### config.mk
export PLATFORM = ihp-sg13g2
export DESIGN_NAME = core_jmp_multi
export DESIGN_NICKNAME = d
export VERILOG_FILES = /design/src/rtl/core_jmp_multi_pkg.sv /design/src/rtl/core_jmp_lane.sv /design/src/rtl/core_jmp_multi.sv
export SDC_FILE = /design/constraint.sdc
export NUM_CORES = 1
export LEC_CHECK = 0
export BUFFER_PORTS_ARGS = -buffer_cell sg13g2_buf_2
export CAP_MARGIN = 10
export CORE_AREA = 22 22 484 441
export CTS_CLUSTER_DIAMETER = 50
export DETAILED_ROUTE_END_ITERATION = 6
export DIE_AREA = 0 0 506 463
export PLACE_DENSITY = 0.51
export SLEW_MARGIN = 20
export SYNTH_ARGS = -nofsm -noshare
export SYNTH_HDL_FRONTEND = slang
export SYNTH_SLANG_ARGS = --single-unit
### constraint.sdc
create_clock -name clk -period 2.8 [get_ports clk]
set_input_delay 0 -clock clk [delete_from_list [all_inputs] [get_ports clk]]
set_output_delay 0 -clock clk [all_outputs]
set_load 0.05 [all_outputs]
### src/rtl/core_jmp_multi_pkg.sv
`default_nettype none
// ============================================================================
//  Module      : core_jmp_multi_pkg
//  Description : Shared pipeline types for the multi-lane branch resolver.
//                Defines the BPU prediction/correction records, the branch
//                target-type encodings and the compare-type bit positions.
//  Revision    : 1.0  initial release
// ============================================================================
package core_jmp_multi_pkg;

    // Branch target classes
    localparam logic [1:0] _BPU_TARGET_NPC    = 2'd0;
    localparam logic [1:0] _BPU_TARGET_CALL   = 2'd1;
    localparam logic [1:0] _BPU_TARGET_RETURN = 2'd2;
    localparam logic [1:0] _BPU_TARGET_IMM    = 2'd3;

    // cmp_type bit positions: bit0 selects signed compare, bits 3..1 enable
    // the r1<r0, r1==r0 and r1>r0 outcomes respectively.
    localparam int c_CMP_SIGNED = 0;
    localparam int c_CMP_GT     = 1;
    localparam int c_CMP_EQ     = 2;
    localparam int c_CMP_LT     = 3;

    // Return-address-stack pointer and miss-type widths
    localparam int c_RAS_W      = 3;
    localparam int c_RAS_MISS_W = 2;

    localparam logic [c_RAS_W-1:0] c_RAS_ONE = 1;

    typedef struct packed {
        logic               taken;        // predicted taken
        logic [1:0]         target_type;  // predicted target class
        logic [31:0]        predict_pc;   // predicted target address
        logic               pc_off;       // slot of the predicted branch in its fetch pair
        logic [c_RAS_W-1:0] ras_ptr;      // RAS pointer at prediction time
    } bpu_predict_t;

    typedef struct packed {
        logic [31:0]             pc;
        logic                    miss;
        logic                    true_taken;
        logic                    true_conditional_jmp;
        logic [1:0]              true_target_type;
        logic [31:0]             true_target;
        logic [c_RAS_W-1:0]      ras_ptr;
        logic [c_RAS_MISS_W-1:0] ras_miss_type;
    } bpu_correct_t;

endpackage
`default_nettype wire

### src/rtl/core_jmp_lane.sv
`default_nettype none
// ============================================================================
//  Module      : core_jmp_lane
//  Description : Combinational resolution of one branch lane: operand
//                compare, misprediction detection, redirect address and
//                BPU correction record.
//  Ports       : i_valid, i_target_type, i_cmp_type, i_predict, i_pc,
//                i_target, i_r0, i_r1  -> lane inputs
//                o_miss          lane mispredicted
//                o_need_update   lane needs a BPU correction
//                o_redirect_pc   resolved next PC for this lane
//                o_corr          correction record for this lane
//  Revision    : 1.0  initial release
// ============================================================================
module core_jmp_lane
    import core_jmp_multi_pkg::*;
(
    input  logic         i_valid,
    input  logic [1:0]   i_target_type,
    input  logic [3:0]   i_cmp_type,
    input  bpu_predict_t i_predict,
    input  logic [31:0]  i_pc,
    input  logic [31:0]  i_target,
    input  logic [31:0]  i_r0,
    input  logic [31:0]  i_r1,
    output logic         o_miss,
    output logic         o_need_update,
    output logic [31:0]  o_redirect_pc,
    output bpu_correct_t o_corr
);

    logic [32:0] w_r0_ext;
    logic [32:0] w_r1_ext;
    logic [2:0]  w_cmp;
    logic        w_true_taken;
    logic        w_cond_jmp;
    logic        w_dir_mismatch;
    logic        w_type_mismatch;

    // Prepending ~sign for signed compares maps two's complement onto an
    // order-preserving unsigned range, so one unsigned comparator serves both.
    assign w_r0_ext = {~i_r0[31] & i_cmp_type[c_CMP_SIGNED], i_r0};
    assign w_r1_ext = {~i_r1[31] & i_cmp_type[c_CMP_SIGNED], i_r1};

    // Bit order matches cmp_type[3:1]: {lt, eq, gt}
    assign w_cmp = {w_r1_ext < w_r0_ext, w_r1_ext == w_r0_ext, w_r1_ext > w_r0_ext};

    assign w_true_taken = |(w_cmp & i_cmp_type[c_CMP_LT:c_CMP_GT]);
    assign w_cond_jmp   = (|i_cmp_type[c_CMP_LT:c_CMP_GT]) & ~(&i_cmp_type[c_CMP_LT:c_CMP_GT]);

    // A taken prediction only counts if it was made for this slot of the pair
    assign w_dir_mismatch  = (i_predict.taken & (i_predict.pc_off == i_pc[2])) != w_true_taken;
    assign w_type_mismatch = i_target_type != i_predict.target_type;

    assign o_miss = i_valid & (w_true_taken | i_predict.taken)
                  & ((i_predict.predict_pc != i_target) | w_dir_mismatch);

    assign o_need_update = (i_valid & ((i_target_type != _BPU_TARGET_NPC) | w_type_mismatch))
                         | o_miss;

    assign o_redirect_pc = w_true_taken ? i_target : i_pc + 32'd4;

    always_comb begin
        o_corr                      = '0;
        o_corr.pc                   = i_pc;
        o_corr.miss                 = o_miss;
        o_corr.true_taken           = w_true_taken;
        o_corr.true_conditional_jmp = w_cond_jmp;
        o_corr.true_target_type     = i_target_type;
        o_corr.true_target          = i_target;
        o_corr.ras_ptr              = i_predict.ras_ptr;
        o_corr.ras_miss_type        = '0;
        // An unpredicted call/return means the RAS pointer was not moved
        // speculatively; apply the push/pop here and let it wrap.
        if (w_type_mismatch) begin
            if (i_target_type == _BPU_TARGET_CALL) begin
                o_corr.ras_ptr       = i_predict.ras_ptr + c_RAS_ONE;
                o_corr.ras_miss_type = '1;
            end else if (i_target_type == _BPU_TARGET_RETURN) begin
                o_corr.ras_ptr       = i_predict.ras_ptr - c_RAS_ONE;
                o_corr.ras_miss_type = '1;
            end
        end
    end

endmodule
`default_nettype wire

### src/rtl/core_jmp_multi.sv
`default_nettype none
// ============================================================================
//  Module      : core_jmp_multi
//  Description : Multi-lane branch resolution unit. Resolves NUM_LANES
//                branches per cycle, issues a registered redirect for the
//                oldest mispredicting lane, queues BPU corrections in a
//                DEPTH-entry FIFO and keeps saturating performance counters.
//  Ports       : clk, rst_n (sync, active low), flush_i
//                valid_i/target_type_i/cmp_type_i/bpu_predict_i/pc_i/
//                target_i/r0_i/r1_i  per-lane branch inputs (lane 0 oldest)
//                ready_o             correction FIFO has a free slot
//                jmp_o/jmp_lane_o/target_o  registered redirect
//                corr_valid_o/corr_ready_i/corr_o  correction FIFO head
//                cnt_branch_o/cnt_miss_o/cnt_drop_o  saturating counters
//  Revision    : 1.0  initial release
// ============================================================================
module core_jmp_multi
    import core_jmp_multi_pkg::*;
#(
    parameter int NUM_LANES = 2,
    parameter int DEPTH     = 4,
    parameter int CNT_W     = 32
) (
    input  logic                                       clk,
    input  logic                                       rst_n,
    input  logic                                       flush_i,
    input  logic [NUM_LANES-1:0]                       valid_i,
    input  logic [NUM_LANES-1:0][1:0]                  target_type_i,
    input  logic [NUM_LANES-1:0][3:0]                  cmp_type_i,
    input  bpu_predict_t [NUM_LANES-1:0]               bpu_predict_i,
    input  logic [NUM_LANES-1:0][31:0]                 pc_i,
    input  logic [NUM_LANES-1:0][31:0]                 target_i,
    input  logic [NUM_LANES-1:0][31:0]                 r0_i,
    input  logic [NUM_LANES-1:0][31:0]                 r1_i,
    output logic                                       ready_o,
    output logic                                       jmp_o,
    output logic [$clog2(NUM_LANES > 1 ? NUM_LANES : 2)-1:0] jmp_lane_o,
    output logic [31:0]                                target_o,
    output logic                                       corr_valid_o,
    input  logic                                       corr_ready_i,
    output bpu_correct_t                               corr_o,
    output logic [CNT_W-1:0]                           cnt_branch_o,
    output logic [CNT_W-1:0]                           cnt_miss_o,
    output logic [CNT_W-1:0]                           cnt_drop_o
);

    localparam int LANE_W = $clog2(NUM_LANES > 1 ? NUM_LANES : 2);
    localparam int PTR_W  = $clog2(DEPTH);

    localparam logic [PTR_W-1:0] c_PTR_ONE = 1;
    localparam logic [PTR_W:0]   c_OCC_ONE = 1;
    localparam logic [PTR_W:0]   c_FULL    = (PTR_W+1)'(DEPTH);
    localparam logic [CNT_W-1:0] c_CNT_ONE = 1;

    // ------------------------------------------------------------------
    // Per-lane resolution
    // ------------------------------------------------------------------
    logic         [NUM_LANES-1:0]       w_miss;
    logic         [NUM_LANES-1:0]       w_need_update;
    logic         [NUM_LANES-1:0][31:0] w_redirect_pc;
    bpu_correct_t [NUM_LANES-1:0]       w_corr;

    for (genvar gi = 0; gi < NUM_LANES; gi++) begin : g_lane
        core_jmp_lane u_lane (
            .i_valid       (valid_i[gi]),
            .i_target_type (target_type_i[gi]),
            .i_cmp_type    (cmp_type_i[gi]),
            .i_predict     (bpu_predict_i[gi]),
            .i_pc          (pc_i[gi]),
            .i_target      (target_i[gi]),
            .i_r0          (r0_i[gi]),
            .i_r1          (r1_i[gi]),
            .o_miss        (w_miss[gi]),
            .o_need_update (w_need_update[gi]),
            .o_redirect_pc (w_redirect_pc[gi]),
            .o_corr        (w_corr[gi])
        );
    end

    // ------------------------------------------------------------------
    // Survival, oldest-miss select, push select and counter increments
    // ------------------------------------------------------------------
    logic [NUM_LANES-1:0] w_survive;
    logic                 w_miss_found;
    logic [LANE_W-1:0]    w_sel_lane;
    logic [31:0]          w_sel_pc;
    logic                 w_push_req;
    bpu_correct_t         w_push_data;
    logic [CNT_W-1:0]     w_extra_drop;
    logic [CNT_W-1:0]     w_branch_inc;

    always_comb begin
        logic w_lower_miss;
        w_lower_miss = 1'b0;
        w_survive    = '0;
        w_miss_found = 1'b0;
        w_sel_lane   = '0;
        w_sel_pc     = '0;
        w_push_req   = 1'b0;
        w_push_data  = '0;
        w_extra_drop = '0;
        w_branch_inc = '0;
        for (int i = 0; i < NUM_LANES; i++) begin
            // Anything younger than a mispredicting lane is on the wrong path
            w_survive[i] = valid_i[i] & ~w_lower_miss & ~flush_i;
            w_lower_miss = w_lower_miss | w_miss[i];
            if (w_survive[i]) begin
                if (target_type_i[i] != _BPU_TARGET_NPC) begin
                    w_branch_inc = w_branch_inc + c_CNT_ONE;
                end
                if (w_miss[i]) begin
                    w_miss_found = 1'b1;
                    w_sel_lane   = LANE_W'(i);
                    w_sel_pc     = w_redirect_pc[i];
                end
                if (w_need_update[i]) begin
                    if (!w_push_req) begin
                        w_push_req  = 1'b1;
                        w_push_data = w_corr[i];
                    end else begin
                        w_extra_drop = w_extra_drop + c_CNT_ONE;
                    end
                end
            end
        end
    end

    // ------------------------------------------------------------------
    // Redirect register
    // ------------------------------------------------------------------
    logic              r_jmp;
    logic [LANE_W-1:0] r_jmp_lane;
    logic [31:0]       r_target;

    always_ff @(posedge clk) begin
        if (!rst_n) begin
            r_jmp      <= 1'b0;
            r_jmp_lane <= '0;
            r_target   <= '0;
        end else begin
            r_jmp <= w_miss_found;
            if (w_miss_found) begin
                r_jmp_lane <= w_sel_lane;
                r_target   <= w_sel_pc;
            end
        end
    end

    assign jmp_o      = r_jmp;
    assign jmp_lane_o = r_jmp_lane;
    assign target_o   = r_target;

    // ------------------------------------------------------------------
    // Correction FIFO
    // ------------------------------------------------------------------
    bpu_correct_t     r_mem [DEPTH];
    logic [PTR_W-1:0] r_wr_ptr;
    logic [PTR_W-1:0] r_rd_ptr;
    logic [PTR_W:0]   r_count;
    logic             w_full;
    logic             w_pop;
    logic             w_push_ok;
    logic             w_push_drop;

    assign w_full      = r_count == c_FULL;
    assign w_pop       = corr_valid_o & corr_ready_i;
    // When full, a same-cycle pop frees the slot the write lands in
    assign w_push_ok   = w_push_req & (~w_full | w_pop);
    assign w_push_drop = w_push_req & w_full & ~w_pop;

    always_ff @(posedge clk) begin
        if (!rst_n) begin
            r_wr_ptr <= '0;
            r_rd_ptr <= '0;
            r_count  <= '0;
        end else begin
            if (w_push_ok) begin
                r_wr_ptr <= r_wr_ptr + c_PTR_ONE;
            end
            if (w_pop) begin
                r_rd_ptr <= r_rd_ptr + c_PTR_ONE;
            end
            case ({w_push_ok, w_pop})
                2'b10:   r_count <= r_count + c_OCC_ONE;
                2'b01:   r_count <= r_count - c_OCC_ONE;
                default: r_count <= r_count;
            endcase
        end
    end

    // Storage needs no reset: the head is masked while the FIFO is empty
    always_ff @(posedge clk) begin
        if (rst_n && w_push_ok) begin
            r_mem[r_wr_ptr] <= w_push_data;
        end
    end

    assign corr_valid_o = r_count != '0;
    assign ready_o      = r_count < c_FULL;
    assign corr_o       = corr_valid_o ? r_mem[r_rd_ptr] : '0;

    // ------------------------------------------------------------------
    // Saturating performance counters
    // ------------------------------------------------------------------
    logic [CNT_W-1:0] r_cnt_branch;
    logic [CNT_W-1:0] r_cnt_miss;
    logic [CNT_W-1:0] r_cnt_drop;
    logic [CNT_W-1:0] w_drop_inc;
    logic [CNT_W:0]   w_branch_sum;
    logic [CNT_W:0]   w_miss_sum;
    logic [CNT_W:0]   w_drop_sum;

    assign w_drop_inc   = w_extra_drop + {{(CNT_W-1){1'b0}}, w_push_drop};
    assign w_branch_sum = {1'b0, r_cnt_branch} + {1'b0, w_branch_inc};
    assign w_miss_sum   = {1'b0, r_cnt_miss} + {{CNT_W{1'b0}}, w_miss_found};
    assign w_drop_sum   = {1'b0, r_cnt_drop} + {1'b0, w_drop_inc};

    always_ff @(posedge clk) begin
        if (!rst_n) begin
            r_cnt_branch <= '0;
            r_cnt_miss   <= '0;
            r_cnt_drop   <= '0;
        end else begin
            r_cnt_branch <= w_branch_sum[CNT_W] ? '1 : w_branch_sum[CNT_W-1:0];
            r_cnt_miss   <= w_miss_sum[CNT_W]   ? '1 : w_miss_sum[CNT_W-1:0];
            r_cnt_drop   <= w_drop_sum[CNT_W]   ? '1 : w_drop_sum[CNT_W-1:0];
        end
    end

    assign cnt_branch_o = r_cnt_branch;
    assign cnt_miss_o   = r_cnt_miss;
    assign cnt_drop_o   = r_cnt_drop;

endmodule
`default_nettype wire

Word level (Yosys, flattened, before mapping)

Memory sizes are Yosys's and may differ from the RTL's. A register that Yosys moved wholly into a read port is not among the register bits.
Index checks and enable logic that the tools add are counted.
Widths: inputs -> output; s select.

Memory bits (read-only): 0
Word-level logic and storage cells: 143
Output and inout bits: 206
Memories: 1
Register bits: 137
Latch bits: 0
Memory bits (writable): 296

Memories:

| name  | depth | width | read ports | clocked after Yosys merged registers in | write ports | line                  | RTL |
|---|---|---|---|---|---|---|---|
| r_mem | 4     | 74    | 1          | 1                                       | 1           | core_jmp_multi.sv:156 | `bpu_correct_t r_mem [DEPTH];` |

Muxes and demuxes: 43
Magnitude comparators: 5
Bitwise operators: 42
Multiply operators: 0
Shift-type cells: 0
Equal/unequal tests: 17
Div/mod/pow operators: 0
$add $sub $neg: 15
Reduce and logical (&&, ||, !) cells: 11

Operators with widths:

| cell                  | number |
|---|---|
| $mux 74               | 6 |
| $mux 32               | 11 |
| $add 32x32->33        | 2 |
| $eq 33x33->1          | 2 |
| $gt 33x33->1          | 2 |
| $lt 33x33->1          | 2 |
| $add 32x3->32 const B | 2 |
| $ne 32x32->1          | 2 |
| $add 32x1->33         | 1 |
| $add 32x1->32         | 1 |
| $add 32x1->32 const B | 1 |
| $mux 5                | 6 |
| $and 1x1->1           | 21 |
| $mux 1                | 17 |
| $reduce_or 3->1       | 4 |
| $not 1->1             | 10 |
| $add 3x1->3 const B   | 3 |
| $or 1x1->1            | 9 |
| $sub 3x1->3 const B   | 3 |
| $and 3x3->3           | 2 |
| $eq 2x1->1 const B    | 3 |
| $eq 2x2->1 const B    | 3 |
| $pmux 3 s2            | 1 |
| $reduce_and 3->1      | 2 |
| other kinds (10)      | 17 |

Depth between registers and ports, before layout

Gate-level depths: netlist of the first run.

Word-level depth: 18
Gate-level depth with buffers: 21
Mapped depth without buffers: 13

Modules after synthesis

From an unflattened synthesis of the first run, not the netlist that was laid out.

Cell total of the unflattened synthesis: 3009
Area, all modules: 48229.9 um2

By module, submodules not included:

| module                           | area an instance (um2) | sequential area each (um2) | times used | cells an instance |
|---|---|---|---|---|
| core_jmp_multi                   | 39426.5                | 21310.1                    | 1          | 2160 |
| core_jmp_lane (g_lane[0].u_lane) | 4463.4                 | 0.0                        | 1          | 417 |
| core_jmp_lane (g_lane[1].u_lane) | 4340.0                 | 0.0                        | 1          | 432 |

Worst setup path after synthesis of the first run

No wires, ideal clock.

Kind: register -> register
Start point: reg r_cnt_branch[3] (netlist: cnt_branch_o[3])
End point: reg r_cnt_branch[10] (netlist: cnt_branch_o[10])
Library setup time: 0.126 ns
Clock period less this slack: 2.701 ns
Arrival: 2.575 ns
Path slack: 0.099 ns
Path buffers: 8
Data required time: 2.674 ns
Stages on the path, launching flop included: 22
Path through: dfrbpq_1 buf_2 and4_1 and2_1 and3_2 buf_2 and4_1 and4_1 buf_1 nand3_1 inv_1 and4_1 buf_1 and3_2 buf_1 and2_1 buf_2 nand2_1 or2_1 buf_1 buf_2 a21oi_1

Cells in the longest elaborated chain, start to end: 2

RTL lines:

| item                     | line                  | RTL |
|---|---|---|
| start: declaration       | core_jmp_multi.sv:205 | `logic [CNT_W-1:0] r_cnt_branch;` |
| start signal: assignment | core_jmp_multi.sv:224 | `r_cnt_branch <= w_branch_sum[CNT_W] ? '1 : w_branch_sum[CNT_W-1:0];` |
| $add 32x32->33           | core_jmp_multi.sv:214 | `assign w_branch_sum = {1'b0, r_cnt_branch} + {1'b0, w_branch_inc};` |
| $mux 32                  | core_jmp_multi.sv:224 |  |

No other way between the ends.
A chain may end at the register's enable or synchronous reset.

Worst setup path after layout of the first run

Start point: in target_i[6] (netlist name)
End point: mem r_mem[1][73] (netlist name)

Cells in the longest elaborated chain, start to end: 12
Elaborated cells between the ends (all ways): 20
Those cells by class: eq/ne: 1; mux: 11; bitwise: 7; reduce/logical: 1

RTL lines:

| item                         | line                  | RTL |
|---|---|---|
| start: declaration           | core_jmp_multi.sv:32  | `input logic [NUM_LANES-1:0][31:0] target_i,` |
| $ne 32x32->1 *               | core_jmp_lane.sv:56   | `& ((i_predict.predict_pc != i_target) \| w_dir_mismatch);` |
| $or 1x1->1 *                 | core_jmp_lane.sv:56   |  |
| $and 1x1->1 *                | core_jmp_lane.sv:56   |  |
| $or 1x1->1                   | core_jmp_lane.sv:59   | `\| o_miss;` |
| $mux 1                       | core_jmp_multi.sv:116 | `if (w_need_update[i]) begin` |
| $mux 1                       | core_jmp_multi.sv:107 | `if (w_survive[i]) begin` |
| $mux 1                       | core_jmp_multi.sv:116 |  |
| $mux 1                       | core_jmp_multi.sv:107 |  |
| $and 1x1->1                  | core_jmp_multi.sv:168 | `assign w_push_ok = w_push_req & (~w_full \| w_pop);` |
| $logic_and 1x1->1            | core_jmp_multi.sv:193 | `if (rst_n && w_push_ok) begin` |
| $mux 1                       | core_jmp_multi.sv:193 |  |
| $mux 1 (not written as such) | core_jmp_multi.sv:194 | `r_mem[r_wr_ptr] <= w_push_data;` |
| end: declaration             | core_jmp_multi.sv:156 |  |

Every way passes the cells marked *; elsewhere a longest branch is shown, timed or not.

==> impl_metrics.csv, run 1 <==
group,metric,value,unit
detailed_routing,vias,22750,
logic_synthesis,synth_simple_gate_area_share,15.14,%
worst_hold_path,min_to,"r_mem[2][37]",
cts,htree_levels,4,
grt,grt_pass1_wl,207.4,mm
worst_setup_path,path_max_fanout,7,
cells_and_area,final_util,34.13,%
timing,fin_crit_sh,100.4,%
cells_and_area,drive_gt1_share,23.30,%
worst_setup_path,r2r-start,"cnt_branch_o[4]",
worst_hold_path,holdPathStages,4,
placed_design,gp_congestion,0.6320,
placed_design,io_buffer_count,557,
logic_synthesis,syn_avg_cell_area,17.86,um2
detailed_routing,routed_via_density,5.652,
detailed_routing,dr_wl_metal4,2.905,mm
floorplanning,die_w,506,um
placed_design,pre_cts_ws,-0.2396,ns
logic_synthesis,synth_ff_type,"dfrbpq_1",
grt,antenna_found_initial,2,
logic_synthesis,synth_area,47700,um2
worst_setup_path,rr_worst_depth,14,
logic_synthesis,muxShareOfSynthArea,17.51,%
cells_and_area,syn2layout_area_growth,37.39,%
timing,setup_viol,3,
floorplanning,initial_core_util,24.84,%
timing,drv_fanout,1,
flow_run,drv_cap,0,
cts,cts_tree,"built",
power,power.total,22180,uW
grt,grt_pass1_vias,24327,
power,p_leak,8.368,uW
detailed_routing,drt-metal2-wl,70.49,mm
cts,numCtsBuffers,102,
placed_design,dpl.cell_count,3679,
logic_synthesis,yosysWarnings,1,
detailed_routing,drt_iter0_markers,1133,
status,status,"complete, but fails checks",
worst_setup_path,startpoint_type,"input port",
worst_setup_path,required,3.04,ns
logic_synthesis,yosys.area_share.xor_xnor,7.122,%
detailed_routing,drc,0,
worst_hold_path,hp-start,"target_type_i[0]",
timing,finClkSkew,0.01972,ns
logic_synthesis,ys_types,39,
logic_synthesis,synth-seq-cells,431,
floorplanning,ioPinCount,558,
floorplanning,coreArea,192000,um2
grt,grt_max_degree,17,
floorplanning,dieArea,234300,um2
timing,final-hold-violation-count,0,
cells_and_area,finalNonFillerCells,4025,
cts,ctsRootBufferMaster,"buf_16",
detailed_routing,wl_metal3,76.75,mm
logic_synthesis,synth_compound_area_share,7.685,%
worst_setup_path,r2r_slack,0.24,ns
timing,slew_headroom,81.01,%
worst_setup_path,cp.arrival,3.05,ns
cells_and_area,diodes,0,
cts,clock_path_buffers,3,
detailed_routing,antenna_left,0,
grt,grt_use_total,8.089,%
cts,path_clk_slew,0.02,ns
timing,fin_ws,-0.01028,ns
floorplanning,die_h,463,um
power,vdd_drop_max,6.032,mV
detailed_routing,routed_wl,150.7,mm
cts,clk_latency,0.36,ns
floorplanning,nWellTaps,0,
timing,period_minus_slack,2.810,ns
grt,gr-total-overflow,0,
cells_and_area,final_net_count,4301,
worst_hold_path,hold_class,"input port to flip-flop",
detailed_routing,dr.pass1.iters,5,
timing,fin_setup_tns,-0.01952,ns
placed_design,dp_hpwl,124.7,mm
timing,fmax,355.8,MHz
power,p_per_area,338.5,nW/um2
worst_setup_path,timing.rr.end,"cnt_branch_o[7]",
logic_synthesis,synth_comb_area_leader,"multiplexers",
floorplanning,std_cell_rows,110,
timing,tightest_slew,0.4762,ns
worst_setup_path,worstSetupEndpointType,"flip-flop",
logic_synthesis,syn_inst,2671,
timing,slew_viol_final,0,
worst_setup_path,crit_type,"input port to flip-flop",
status,violations,"max-fanout violations, negative setup slack",
detailed_routing,wl_per_cell,37.44,um
cts,cts_num_sinks,431,
cells_and_area,fillCellCount,12293,
logic_synthesis,synth_seq_area_share,44.27,%
-- power breakdown --
part	total, uW	internal, uW	switching (uW)
logic	2980	1580	1400
registers	9870	9560	307
clock network	9330	6660	2660
total	22200	17800	4370
-- flip-flops by register name, indices dropped and copies added, names as in the netlist, named ones only --
name          count
cnt_branch_o     32
target_o         32
r_wr_ptr          2
cnt_miss_o       32
r_rd_ptr          2
r_count           3
jmp_o             1
jmp_lane_o        1
r_mem           292
cnt_drop_o       32
-- synth_stat cells, types with 48 or more instances --
master	n	area [um2]
dfrbpq_1	431	21110
mux2_1	306	5552
buf_1	239	1735
nand2_1	230	1669
o21ai_1	179	1624
inv_1	139	756.6
a21oi_1	136	1234
nor2b_1	128	1161
xor2_1	123	1785
xnor2_1	111	1611
nand3_1	76	689.5
mux4_1	73	2781
nor2_1	61	442.7
nand4_1	53	577.0
nand2b_1	48	435.5
-- layout by cell type, fill, tap and decap left out, types with 3 or more instances in the layout --
cell | Yosys | routed
a21o_1 | 6 | 6
nor4_2 | 4 | 14
and3_2 | 6 | 6
mux4_1 | 73 | 73
inv_2 | 1 | 12
nor2_1 | 61 | 60
nor2b_1 | 128 | 128
a22oi_1 | 38 | 38
or4_1 | 5 | 5
dlygate4sd3_1 | 0 | 127
a221oi_1 | 22 | 22
nand3b_1 | 7 | 7
nor4_1 | 36 | 26
buf_8 | 21 | 65
xnor2_1 | 111 | 111
nand4_1 | 53 | 53
and4_2 | 0 | 3
or2_1 | 8 | 8
buf_16 | 12 | 132
and3_1 | 15 | 15
and2_1 | 42 | 41
nor3_1 | 42 | 42
inv_1 | 139 | 158
nand2b_1 | 48 | 48
o21ai_1 | 179 | 179
nand3_1 | 76 | 76
buf_4 | 13 | 56
buf_1 | 239 | 180
xor2_1 | 123 | 123
dfrbpq_1 | 431 | 431
nor3_2 | 4 | 4
mux2_1 | 306 | 306
buf_2 | 23 | 624
inv_4 | 0 | 16
a21oi_1 | 136 | 136
and4_1 | 27 | 24
nand2_1 | 230 | 229
tiehi | 1 | 431
-- repair_timing --
action / CTS / global route
resized for setup: 0 / 36
setup buffers: 0 / 40
hold buffers: 132 / 0
hold endpoints to repair: 200 / 0
endpoints found under the setup margin: 0 / 106
-- cells by family after synthesis --
| family | after synthesis |
|---|---|
| other cells | 1 |
| xor+xnor | 234 |
| compound gates | 381 |
| buf+inv | 448 |
| flops | 431 |
| mux | 380 |
| simple gates | 796 |
-- per-layer routing --
| metal | vias to the layer above | share of wire (%) | global-route usage, % |
|---|---|---|---|
| Metal1 | 11763 | - | - |
| Metal2 | 10601 | 47 | 17.20 |
| Metal3 | 370 | 51 | 15.08 |
| Metal4 | 16 | 1.9 | 0.1183 |
| Metal5 | - | 0.38 | 0.08745 |
-- area by class of cell --
cell class	instances	area [um2]	share of cell area (%)
timing repair buffer	1052	11630	17.75
multi-input combinational	1791	22760	34.74
sequential	431	21110	32.22
clock buffer	134	5773	8.810
tie	431	3128	4.774
clock inverter	46	353.8	0.5399
inverter	140	767.5	1.171
-- critical path: stages --
cell and delay (ns):
dlygate4sd3_1 0.37, buf_2 0.11, xor2_1 0.11, nor4_1 0.18, buf_2 0.18, nand4_1 0.13, buf_2 0.12, nor4_2 0.13
buf_2 0.11, nand2_1 0.06, a221oi_1 0.11, or4_1 0.17, nand2_2 0.07, buf_1 0.09, buf_8 0.08, nor2_2 0.10
inv_4 0.08, buf_8 0.10, buf_8 0.08, o21ai_1 0.08, dlygate4sd3_1 0.39, buf_4 0.12, mux2_1 0.11
-- stage by stage --
step,instance area [um2],hold slack (ns)
after global placement,56800,0.2833
after floorplan,50820,0.1855
after global routing,65530,0.001207
final,65530,0.06781
after CTS,65080,0.0004817
after detailed placement,56800,0.2845
-- how the worst max path moves through the flow --
stage / start / end / slack, ns / cells past startpoint
5_1_grt: target_i[12] / r_mem[0][59] / -0.003 / 22
4_1_cts: pc_i[37] / target_o[29] / 0.0004 / 15
3_5_place_dp: r1_i[28] / cnt_miss_o[14] / -0.24 / 17
3_3_place_gp: r0_i[19] / cnt_miss_o[14] / -0.25 / 17
2_1_floorplan: cnt_branch_o[3] / cnt_branch_o[10] / 0.1 / 21
6_report: target_i[6] / r_mem[1][73] / -0.01 / 23
No activity file was read; power rests on OpenSTA's default activity.
==> run 2: changes to the inputs <==
- CORE_AREA: 22 22 484 441 -> 18 18 480 437
- DIE_AREA: 0 0 506 463 -> 0 0 498 455
==> run 2 against run 1 <==
The flow finishes with violations (max-fanout violations); fmax grew 1.9%; die area shrank 3.3%; global-route usage grew 0.097 points; sequential cell count is the same.
==> impl_metrics.csv, run 2 (synthesis gave the netlist of run 1 again) <==
group,metric,value,unit
cells_and_area,mostFrequentLayoutCell,"buf_2",
timing,tightest_slew,0.4342,ns
cells_and_area,fillCellCount,12345,
floorplanning,coreArea,192000,um2
power,vdd_drop_max,7.304,mV
timing,drv_fanout,1,
detailed_routing,vias,22609,
timing,fmax,362.5,MHz
cells_and_area,largest_register,"r_mem",
placed_design,dp_hpwl,123.1,mm
cells_and_area,multi_input_area,22670,um2
worst_hold_path,holdPathStages,4,
timing,slew_viol_final,0,
floorplanning,nWellTaps,0,
timing,setup_viol,0,
cts,cts_num_sinks,431,
power,swShare,19.51,%
cts,ctsRootBufferMaster,"buf_16",
cells_and_area,seqCellArea,21110,um2
flow_run,drv_cap,0,
cells_and_area,diodes,0,
detailed_routing,antenna_left,0,
worst_setup_path,crit_type,"input port to flip-flop",
worst_setup_path,rr_worst_depth,14,
worst_setup_path,cp.arrival,2.99,ns
cells_and_area,largest_reg_flops,292,
power,internal-power,17940,uW
worst_setup_path,worstSetupEndpointType,"flip-flop",
power,seqPwrFrac,44.3,%
detailed_routing,dr.pass1.iters,4,
floorplanning,std_cell_rows,110,
cells_and_area,final_net_count,4275,
detailed_routing,drc,0,
timing,fin_crit_sh,98.51,%
timing,final-hold-violation-count,0,
power,p_comb_share,13.0,%
cts,clock_path_buffers,3,
grt,grt_pass1_vias,24341,
detailed_routing,wl_per_cell,36.72,um
power,p_per_area,342.9,nW/um2
worst_setup_path,path_max_fanout,4,
placed_design,gp_congestion,0.6368,
worst_setup_path,startpoint_type,"input port",
status,status,"complete, but fails checks",
power,power.total,22300,uW
floorplanning,die_w,498,um
cells_and_area,drive_gt1_share,23.97,%
detailed_routing,routed_wl,146.7,mm
timing,period_minus_slack,2.758,ns
floorplanning,ioPinCount,558,
floorplanning,initial_core_util,24.84,%
grt,grt_pass1_wl,204.8,mm
worst_setup_path,required,3.03,ns
cts,cts_tree,"built",
grt,grt_use_total,8.187,%
cells_and_area,most-common-layout-cells,"buf_2 (652), dfrbpq_1 (431), tiehi (431)",
status,violations,"max-fanout violations",
timing,finClkSkew,0.03877,ns
grt,gr-total-overflow,0,
cts,numCtsBuffers,103,
power,p_leak,8.391,uW
cts,clk_latency,0.37,ns
floorplanning,die_h,455,um
placed_design,io_buffer_count,557,
grt,grt_max_degree,17,
power,p_switching,4349,uW
worst_hold_path,hold_class,"input port to flip-flop",
detailed_routing,drt_iter0_markers,1157,
power,p_clk_share,42.7,%
grt,antenna_found_initial,0,
timing,slew_headroom,82.68,%
timing,hold_ws,0.07296,ns
cts,htree_levels,4,
cts,path_clk_slew,0.02,ns
cells_and_area,syn2layout_area_growth,36.33,%
detailed_routing,routed_via_density,5.658,
floorplanning,dieArea,226600,um2
run 2: cell types whose count changed in the layout (fill, tap and decap cells not counted), moves of 5 or more:
cell,before,now
buf_1,180,162
inv_2,12,17
buf_2,624,652
inv_1,158,149
dlygate4sd3_1,127,97
nor4_2,14,6
inv_4,16,11
nor4_1,26,34
run 2: final cells by class:
type	count	area share, %
multi-input cells	1791	34.86
flip-flops and latches	431	32.47
repair buffers	1025	17.07
clock buffers	141	9.166
tie cells	431	4.811
inverters	140	1.175
clock inverters	37	0.4465
run 2: path summary, 6_finish.rpt:
check             startpoint          endpoint  slack (ns)
min                 pc_i[33]       target_o[1]        0.07
max                 pc_i[37]      target_o[22]        0.04
max reg2reg  cnt_branch_o[3]  cnt_branch_o[31]        0.29
min reg2reg    cnt_drop_o[9]     cnt_drop_o[9]        0.30
run 2: timing repair:
item,CTS,global route
setup endpoints to repair,0,250
hold buffers,94,3
endpoints found under the hold margin,133,4
setup buffers,0,7
gates resized for setup,0,11
run 2: per-stage QoR:
step	cells	cell area, um2	setup slack, ns	util (%)	TNS [ns]
after floorplan	3101	50820	0.09901	-	0
after global placement	3714	57060	-0.3494	29.72	-95.09
after detailed placement	3714	57060	-0.3473	29.72	-95.57
after CTS	3986	64850	0.01856	33.78	0
after global routing	3996	65020	-0.02797	33.87	-0.07088
final	3996	65020	0.04168	33.87	0
run 2: metal layers:
| metal | track usage [%] | vias to the layer above | wire length (um) | part of all wire, % |
|---|---|---|---|---|
| Metal1 | - | 11717 | - | - |
| Metal2 | 17.54 | 10454 | 68450 | 47 |
| Metal5 | 0.02515 | - | 157 | 0.11 |
| Metal4 | 0.05276 | 13 | 2895 | 2.0 |
| Metal3 | 15.27 | 425 | 75220 | 51 |
run 2: critical path, cell delays in order:
cell and delay (ns):
dlygate4sd3_1 0.37, buf_2 0.11, and4_1 0.23, and4_1 0.24
and4_2 0.26, buf_1 0.14, and4_1 0.22, and4_2 0.25
nand2_1 0.08, xor2_1 0.10, dlygate4sd3_1 0.39, o21ai_1 0.09
dlygate4sd3_1 0.39, nand2_1 0.06, a21oi_1 0.07
run 2: power by group through the flow:
stage | combinational [uW] | sequential [uW] | clock, uW
floorplan | 1800 | 9890 | 0
global placement | 2780 | 9940 | 0
detailed placement | 2790 | 9940 | 0
CTS | 2900 | 9880 | 9610
global route | 3120 | 9940 | 9910
finish | 2890 | 9870 | 9530
